[src/rtl/segment_chase_if.sv]
// Control and display bus for the segment chase engine.
// The master drives the animation controls. The slave returns the segment, position and wrap outputs.
interface segment_chase_if #(
  parameter int unsigned N_DIGITS = 4
);
  localparam int unsigned L     = 7 * N_DIGITS;
  localparam int unsigned POS_W = $clog2(L);

  logic             en;
  logic             dir;
  logic [1:0]       mode;
  logic             restart;
  logic [L-1:0]     seg_o;
  logic [POS_W-1:0] pos_o;
  logic             wrap_o;

  modport master (output en, dir, mode, restart, input seg_o, pos_o, wrap_o);
  modport slave  (input en, dir, mode, restart, output seg_o, pos_o, wrap_o);
endinterface

[src/rtl/segment_chase_engine.sv]
// Multi-digit seven-segment chase animator.
// It has a prescaled step rate and three modes: loop, bounce and fill.
module segment_chase_engine #(
  parameter int unsigned N_DIGITS   = 4,
  parameter int unsigned CLK_DIV    = 50_000_000,
  parameter bit          ACTIVE_LOW = 1'b1
) (
  input  logic            clk,
  input  logic            rst,
  segment_chase_if.slave  bus
);

  localparam int unsigned L     = 7 * N_DIGITS;
  localparam int unsigned POS_W = $clog2(L);
  localparam int unsigned DIV_W = (CLK_DIV > 1) ? $clog2(CLK_DIV) : 1;

  localparam logic [POS_W-1:0] POS_LAST = POS_W'(L - 1);
  localparam logic [POS_W-1:0] POS_PREV = POS_W'(L - 2);
  localparam logic [DIV_W-1:0] DIV_LAST = DIV_W'(CLK_DIV - 1);

  typedef enum logic [1:0] {
    MODE_LOOP   = 2'b00,
    MODE_BOUNCE = 2'b01,
    MODE_FILL   = 2'b10
  } mode_e;

  logic [POS_W-1:0] pos_q,  pos_d;
  logic [DIV_W-1:0] div_q,  div_d;
  mode_e            mode_q, mode_d;
  logic             bdir_q, bdir_d;
  logic             fdir_q, fdir_d;
  logic             wrap_q, wrap_d;

  logic             tick_c;
  mode_e            mode_in_c;
  logic             beff_c;
  logic [L-1:0]     lit_c;

  assign tick_c    = bus.en && (div_q == DIV_LAST);
  assign mode_in_c = (bus.mode == 2'b11) ? MODE_LOOP : mode_e'(bus.mode);
  // The bounce direction is seeded from dir until bounce mode takes hold.
  assign beff_c    = (mode_q == MODE_BOUNCE) ? bdir_q : bus.dir;

  always_ff @(posedge clk or negedge rst) begin
    if (!rst) begin
      pos_q  <= '0;
      div_q  <= '0;
      mode_q <= MODE_LOOP;
      bdir_q <= 1'b0;
      fdir_q <= 1'b0;
      wrap_q <= 1'b0;
    end else begin
      pos_q  <= pos_d;
      div_q  <= div_d;
      mode_q <= mode_d;
      bdir_q <= bdir_d;
      fdir_q <= fdir_d;
      wrap_q <= wrap_d;
    end
  end

  // Next-state logic. A restart overrides a tick.
  always_comb begin
    pos_d  = pos_q;
    div_d  = div_q;
    mode_d = mode_q;
    bdir_d = bdir_q;
    fdir_d = fdir_q;
    wrap_d = 1'b0;

    if (mode_q != MODE_BOUNCE) bdir_d = bus.dir;
    if (bus.en) div_d = tick_c ? '0 : div_q + DIV_W'(1);

    if (bus.restart) begin
      pos_d  = '0;
      div_d  = '0;
      bdir_d = bus.dir;
      fdir_d = bus.dir;
      mode_d = mode_in_c;
    end else if (tick_c) begin
      mode_d = mode_in_c;
      if (mode_in_c == MODE_BOUNCE) begin
        if (!beff_c) begin
          if (pos_q == POS_LAST) begin
            pos_d  = POS_PREV;
            bdir_d = 1'b1;
            wrap_d = 1'b1;
          end else begin
            pos_d  = pos_q + POS_W'(1);
            bdir_d = 1'b0;
          end
        end else begin
          if (pos_q == '0) begin
            pos_d  = POS_W'(1);
            bdir_d = 1'b0;
            wrap_d = 1'b1;
          end else begin
            pos_d  = pos_q - POS_W'(1);
            bdir_d = 1'b1;
          end
        end
      end else begin
        fdir_d = bus.dir;
        if (!bus.dir) begin
          wrap_d = (pos_q == POS_LAST);
          pos_d  = (pos_q == POS_LAST) ? '0 : pos_q + POS_W'(1);
        end else begin
          wrap_d = (pos_q == '0);
          pos_d  = (pos_q == '0) ? POS_LAST : pos_q - POS_W'(1);
        end
      end
    end
  end

  // Fill lights the span behind the head in the direction latched at the last tick.
  always_comb begin
    lit_c = '0;
    for (int unsigned i = 0; i < L; i++) begin
      if (mode_q == MODE_FILL)
        lit_c[i] = fdir_q ? (POS_W'(i) >= pos_q) : (POS_W'(i) <= pos_q);
      else
        lit_c[i] = (POS_W'(i) == pos_q);
    end
  end

  assign bus.seg_o  = ACTIVE_LOW ? ~lit_c : lit_c;
  assign bus.pos_o  = pos_q;
  assign bus.wrap_o = wrap_q;

endmodule

[src/flat_wrapper.sv]
// flat-port wrapper written by rule: the top's interface ports become plain ports
module segment_chase_engine_flat 
#(
  parameter int unsigned N_DIGITS   = 4,
  parameter int unsigned CLK_DIV    = 50_000_000,
  parameter bit          ACTIVE_LOW = 1'b1
)
  (clk, rst, bus_en, bus_dir, bus_mode, bus_restart, bus_seg_o, bus_pos_o, bus_wrap_o);
  segment_chase_if #(.N_DIGITS(N_DIGITS)) bus_i ();
  input  logic clk;
  input  logic rst;
  input wire logic [$bits(bus_i.en)-1:0] bus_en;
  input wire logic [$bits(bus_i.dir)-1:0] bus_dir;
  input wire logic [$bits(bus_i.mode)-1:0] bus_mode;
  input wire logic [$bits(bus_i.restart)-1:0] bus_restart;
  output wire logic [$bits(bus_i.seg_o)-1:0] bus_seg_o;
  output wire logic [$bits(bus_i.pos_o)-1:0] bus_pos_o;
  output wire logic [$bits(bus_i.wrap_o)-1:0] bus_wrap_o;
  assign bus_i.en = bus_en;
  assign bus_i.dir = bus_dir;
  assign bus_i.mode = bus_mode;
  assign bus_i.restart = bus_restart;
  assign bus_seg_o = bus_i.seg_o;
  assign bus_pos_o = bus_i.pos_o;
  assign bus_wrap_o = bus_i.wrap_o;
  segment_chase_engine #(.N_DIGITS(N_DIGITS), .CLK_DIV(CLK_DIV), .ACTIVE_LOW(ACTIVE_LOW)) u_core (.clk(clk), .rst(rst), .bus(bus_i));
endmodule
[config.mk]
export PLATFORM = ihp-sg13g2
export DESIGN_NAME = segment_chase_engine_flat
export DESIGN_NICKNAME = d
export VERILOG_FILES = /design/src/rtl/segment_chase_if.sv /design/src/rtl/segment_chase_engine.sv /design/src/flat_wrapper.sv
export SDC_FILE = /design/constraint.sdc
export NUM_CORES = 1
export LEC_CHECK = 0
export ABC_AREA = 0
export BUFFER_PORTS_ARGS = -buffer_cell sg13g2_buf_2
export CAP_MARGIN = 20
export CELL_PAD_IN_SITES_DETAIL_PLACEMENT = 1
export CELL_PAD_IN_SITES_GLOBAL_PLACEMENT = 1
export CORE_ASPECT_RATIO = 0.75
export CORE_MARGIN = 20
export CORE_UTILIZATION = 45
export DETAILED_ROUTE_END_ITERATION = 16
export GPL_TIMING_DRIVEN = 0
export PLACE_DENSITY_LB_ADDON = 0.1
export SYNTH_ARGS = -nofsm -noshare
export SYNTH_HDL_FRONTEND = slang
export SYNTH_SLANG_ARGS = --single-unit
[constraint.sdc]
create_clock -name clk -period 2.4 [get_ports clk]
set_input_delay 0.24 -clock clk [delete_from_list [all_inputs] [get_ports clk]]
set_output_delay 0.24 -clock clk [all_outputs]
set_load 0.1 [all_outputs]
Yosys cells after proc, flatten, opt, wreduce, memory -nomap -nowiden
Cells that the tools add are included.

storage, ports and cells
  bits of input ports = 7
  flip-flop bits (word level) = 36
  output and inout bits = 34

cells by class
  multiplexer cells = 88
  magnitude comparators = 55
  reduce and logical (&&, ||, !) cells = 5
  eq/ne operators = 35
  bitwise gates (word level) = 1
  add/sub/neg operators = 3

operators with widths
  operator                                                              number
  26-bit two-way mux                                                    3
  1-bit two-way mux                                                     73
  5-bit == test, first input constant                                   12
  5-bit >= comparator, first input constant                             12
  5-bit <= comparator, first input constant                             12
  5-bit two-way mux                                                     9
  4-bit by 5-bit == test with 1-bit output, first input constant        8
  4-bit by 5-bit >= comparator with 1-bit output, first input constant  8
  4-bit by 5-bit <= comparator with 1-bit output, first input constant  8
  28-bit inverter                                                       1
  26-bit by 1-bit adder with 26-bit output, second input constant       1
  26-bit == test, second input constant                                 1
  3-bit by 5-bit == test with 1-bit output, first input constant        4
  3-bit by 5-bit >= comparator with 1-bit output, first input constant  4
  3-bit by 5-bit <= comparator with 1-bit output, first input constant  4
  2-bit by 5-bit == test with 1-bit output, first input constant        2
  1-bit by 5-bit >= comparator with 1-bit output, first input constant  2
  2-bit by 5-bit >= comparator with 1-bit output, first input constant  2
  2-bit by 5-bit <= comparator with 1-bit output, first input constant  2
  2-bit two-way mux                                                     3
  5-bit by 1-bit adder with 5-bit output, second input constant         1
  1-bit by 5-bit == test with 1-bit output, first input constant        1
  5-bit == test, second input constant                                  1
  1-bit by 5-bit <= comparator with 1-bit output, first input constant  1
  9 further kinds                                                       12

Logic depth before layout (Yosys ltp)
  depth after elaboration = 6
  gate-level depth with buffers = 8
  depth with buffers taken out = 6

Least setup slack after synthesis
OpenSTA, ideal clock, no wires.

  path type = register to output
  from = reg u_core.pos_q[1], in the netlist u_core.bus.pos_o[1]
  to = out bus_seg_o[21]
  required time = 2.160 ns
  data arrival time = 1.724 ns
  path slack = 0.436 ns
  cell stages (with the launch flop) = 8
  buffers on the path = 1
  path through = dfrbpq_1 > buf_1 > nand2_1 > inv_1 > o21ai_1 > xnor2_1 > nor2_1 > a21oi_1

between the ends
  cells in the longest elaborated chain, start to end = 4
  elaborated cells between the ends (all ways) = 6
  those cells by class = order compare: 2; eq/ne: 1; mux: 2; bitwise: 1

ends and longest elaborated chain
  item                                                        line                         source
  from (decl)                                                 segment_chase_engine.sv:27   logic [POS_W-1:0] pos_q, pos_d;
  from (signal assigned)                                      segment_chase_engine.sv:53   pos_q <= pos_d;
  5-bit <= comparator or 5-bit >= comparator (tied branches)  segment_chase_engine.sv:120  lit_c[i] = fdir_q ? (POS_W'(i) >= pos_q) : (POS_W'(i) <= pos_q);
  1-bit two-way mux                                           segment_chase_engine.sv:120
  1-bit two-way mux *                                         segment_chase_engine.sv:119  if (mode_q == MODE_FILL)
  28-bit inverter *                                           segment_chase_engine.sv:126  assign bus.seg_o = ACTIVE_LOW ? ~lit_c : lit_c;
  to (decl)                                                   flat_wrapper.sv:16           output wire logic [$bits(bus_i.seg_o)-1:0] bus_seg_o;

Every way passes the cells marked *; elsewhere a longest branch is shown, timed or not.

Worst setup path after layout
  from = reg u_core.pos_q[3], in the netlist u_core.bus.pos_o[3]
  to = out bus_seg_o[11]

between the ends
  cells in the longest elaborated chain, start to end = 4
  elaborated cells between the ends (all ways) = 6
  those cells by class = order compare: 2; eq/ne: 1; mux: 2; bitwise: 1

ends and longest elaborated chain
  item                                                                                                              line
  4-bit by 5-bit <= comparator with 1-bit output or 4-bit by 5-bit >= comparator with 1-bit output (tied branches)  segment_chase_engine.sv:120
  1-bit two-way mux                                                                                                 segment_chase_engine.sv:120
  1-bit two-way mux *                                                                                               segment_chase_engine.sv:119
  28-bit inverter *                                                                                                 segment_chase_engine.sv:126

Marks and branches as above.

==> impl_metrics.tcl <==
set metrics [dict create \
    antennaDiodeCount 0 \
    slew-limit-headroom_pct 84.11 \
    drc 0 \
    cp_data_required_time_ns 2.16 \
    post_cts.repair.setup_buffers 0 \
    postPlaceCellArea_sq_um 5314 \
    syn2layout_area_growth_pct 14.22 \
    yosys_warnings 1 \
    wl_metal4_um 252 \
    avgViaCountPerCell 6.353 \
    r2r_slack_ns 0.62 \
    fin_area_sq_um 5467 \
    core.rowCount 22 \
    finalPower_mw 1.483 \
    rsz0062_at_grt "false" \
    overflow 0 \
    syn_nets 362 \
    drive_gt1_share_pct 12.53 \
    hpwl_um 9889 \
    finalSetupViolCount 0 \
    fin_crit_ns 1.979 \
    vdd_drop_max_mv 2.660 \
    well_tap_count 0 \
    core_area_sq_um 9859 \
    hold_path.class "input pin to register" \
    power.leakage_nw 246.2 \
    crit_top_cell "buf_1" \
    place_ws_ns 0.6540 \
    multi_input_area_sq_um 2769 \
    synth_area_leaders "dfrbpq_1 (37%), nor2_1 (7.9%), xnor2_1 (6.7%), a21oi_1 (6.4%), o21ai_1 (5.1%)" \
    final-max-slew-violation-count 0 \
    ys_seq_area_share_pct 36.85 \
    start_util_pct 48.55 \
    antenna_found_initial 0 \
    critPathTopFamily "buffers and inverters" \
    synthDistinctLibCells 30 \
    r2r_cells 8 \
    die_w_um 159.1 \
    worst_slew_pin_slew_ns 0.3984 \
    netlist_instances 355 \
    power.density_nw_per_um2 271.2 \
    path_depth 8 \
    die_y_um 129.3 \
    grt_pass1_wl_um 19380 \
    cts.reportedPaths.clkPinSlew_ns 0.04 \
    num-nets-final 436 \
    whs_path_depth 3 \
    cts.path.max_buffers 2 \
    ctsHoldBuffers 0 \
    wire_per_inst_um 28.41 \
    synth-seq-cells 36 \
    outcome "complete, no violations" \
    cts_resized 0 \
    cp.arrival_ns 1.74 \
    maxCapViolations 0 \
    portBuffers 39 \
    synthesis.area_sq_um 4786 \
    path_cells "buf_1 > buf_1 > buf_1 > buf_1 > nor2b_1 > and2_1 > a21oi_1 > buf_2" \
    yosysTopAreaCell "dfrbpq_1" \
    first_pass_iters 4 \
    htreeDepth 3 \
    drv_fanout 0 \
    grt_usage_pct 8.268 \
    critical_path_class "register to output pin" \
    hold_violations 0 \
    clkPwrFrac_pct 19.7 \
    p_switching_mw 0.4315 \
    cts_tree "done" \
    fin_skew_ns 0.007111 \
    gp_congestion 0.4983 \
    vias 2738 \
    wl_metal2_um 5810 \
    setup-tns-final_ns 0 \
    drt_iter0_drc 102 \
    dieArea_sq_um 20570 \
    layout.cells.most_common_list "nor2_1 (52), buf_1 (41), buf_2 (40)" \
    grt_max_degree 9 \
    synth_area_per_cell_sq_um 13.48 \
    fillers 738 \
    cts_root_buffer "buf_4" \
    boundaryPins 41 \
    clk_latency_ns 0.23 \
    netlist.area_leader.share_pct 36.85 \
    drt-total-wl_um 12250 \
    final_common_cell "nor2_1" \
    power_frac_comb_pct 24.4 \
    p_seq_share_pct 56.0 \
    start_kind "register" \
    grt_pass1_vias 2976 \
    antenna_left 0 \
    crit_buf_inv 5 \
    cts_buffers 9 \
    worstPathMaxFanout 8 \
    cp_slowest_cell "nor2b_1" \
    wl_metal3_um 6137 \
    fin_crit_sh_pct 82.47 \
    p_int_mw 1.051 \
    fmax_mhz 505.2 \
    critPathMaxStageDelay_ns 0.22 \
    swShare_pct 29.10 \
    seq_area_sq_um 1764 \
    clock-sinks 36 \
    end_kind "output pin" \
    fin_ws_ns 0.4207 \
]
-- metal layers --
metal	up-vias	GRT usage (%)	part of all wire (%)
Metal5	-	0.1016	0.36
Metal4	4	0.06980	2.1
Metal3	55	14.63	50
Metal2	1281	18.82	47
Metal1	1398	-	-
-- power groups by stage --
stage	Combinational (mW)	Sequential [mW]	Clock, mW
5_1_grt	0.380	0.830	0.325
2_1_floorplan	0.251	0.852	0
6_report	0.361	0.830	0.292
4_1_cts	0.359	0.830	0.300
3_5_place_dp	0.358	0.840	0
3_3_place_gp	0.340	0.839	0
-- stage by stage --
stage	hold slack [ns]	std cells	util, %
3_3_place_gp	0.2928	394	52.13
6_report	0.2137	431	55.45
2_1_floorplan	0.2782	355	-
3_5_place_dp	0.3027	418	53.90
4_1_cts	0.1974	431	55.45
5_1_grt	0.1910	431	55.45
-- synth_stat cells (all sizes together) --
cell type / count
and2: 12
mux2: 4
or2: 3
or4: 3
a21oi: 34
a21o: 2
nand4: 12
a22oi: 12
nor2b: 8
nand2: 30
dfrbpq: 36
buf: 20
xnor2: 22
nor4: 6
a221oi: 2
nor2: 53
and3: 1
o21ai: 27
inv: 17
nor3: 12
xor2: 12
nand2b: 8
or3: 1
and4: 4
nand3: 14
-- cell type report --
class,instances,area share (%)
multi-input combinational,282,50.65
timing repair buffer,63,9.658
clock inverter,4,0.3983
buffer,20,2.954
clock buffer,9,2.390
inverter,17,1.693
sequential,36,32.26
-- worst paths after layout --
| path | startpoint | endpoint |
|---|---|---|
| min | bus_mode[1] | u_core.mode_q[1]$_DFFE_PN0P_ |
| max reg2reg | u_core.div_q[1]$_DFFE_PN0P_ | u_core.bdir_q$_DFF_PN0_ |
| max in group asynchronous | rst | u_core.div_q[19]$_DFFE_PN0P_ |
| min reg2reg | u_core.mode_q[1]$_DFFE_PN0P_ | u_core.mode_q[1]$_DFFE_PN0P_ |
| max | u_core.bus.pos_o[3]$_DFFE_PN0P_ | bus_seg_o[11] |
| min in group asynchronous | rst | u_core.bus.pos_o[1]$_DFFE_PN0P_ |
-- cells by family after synthesis --
logic type             after synthesis  synth area share, %
multiplexers                         4                1.516
flip-flops                          36                36.85
AO/OA/AOI/OAI                       77                15.42
buffers and inverters               37                5.308
AND/OR/NAND/NOR                    167                30.59
XOR/XNOR                            34                10.31
-- registers in the layout (all words and copies together) (netlist names) --
register,cells
u_core.bus.pos_o,5
u_core.bdir_q,1
u_core.div_q,26
u_core.bus.wrap_o,1
u_core.mode_q,2
u_core.fdir_q,1
-- worst min-delay path: stages --
cell and delay, ns:
buf_2 0.07, nand2b_1 0.04, o21ai_1 0.05
Note: power is estimated with default switching activity, not from simulation.
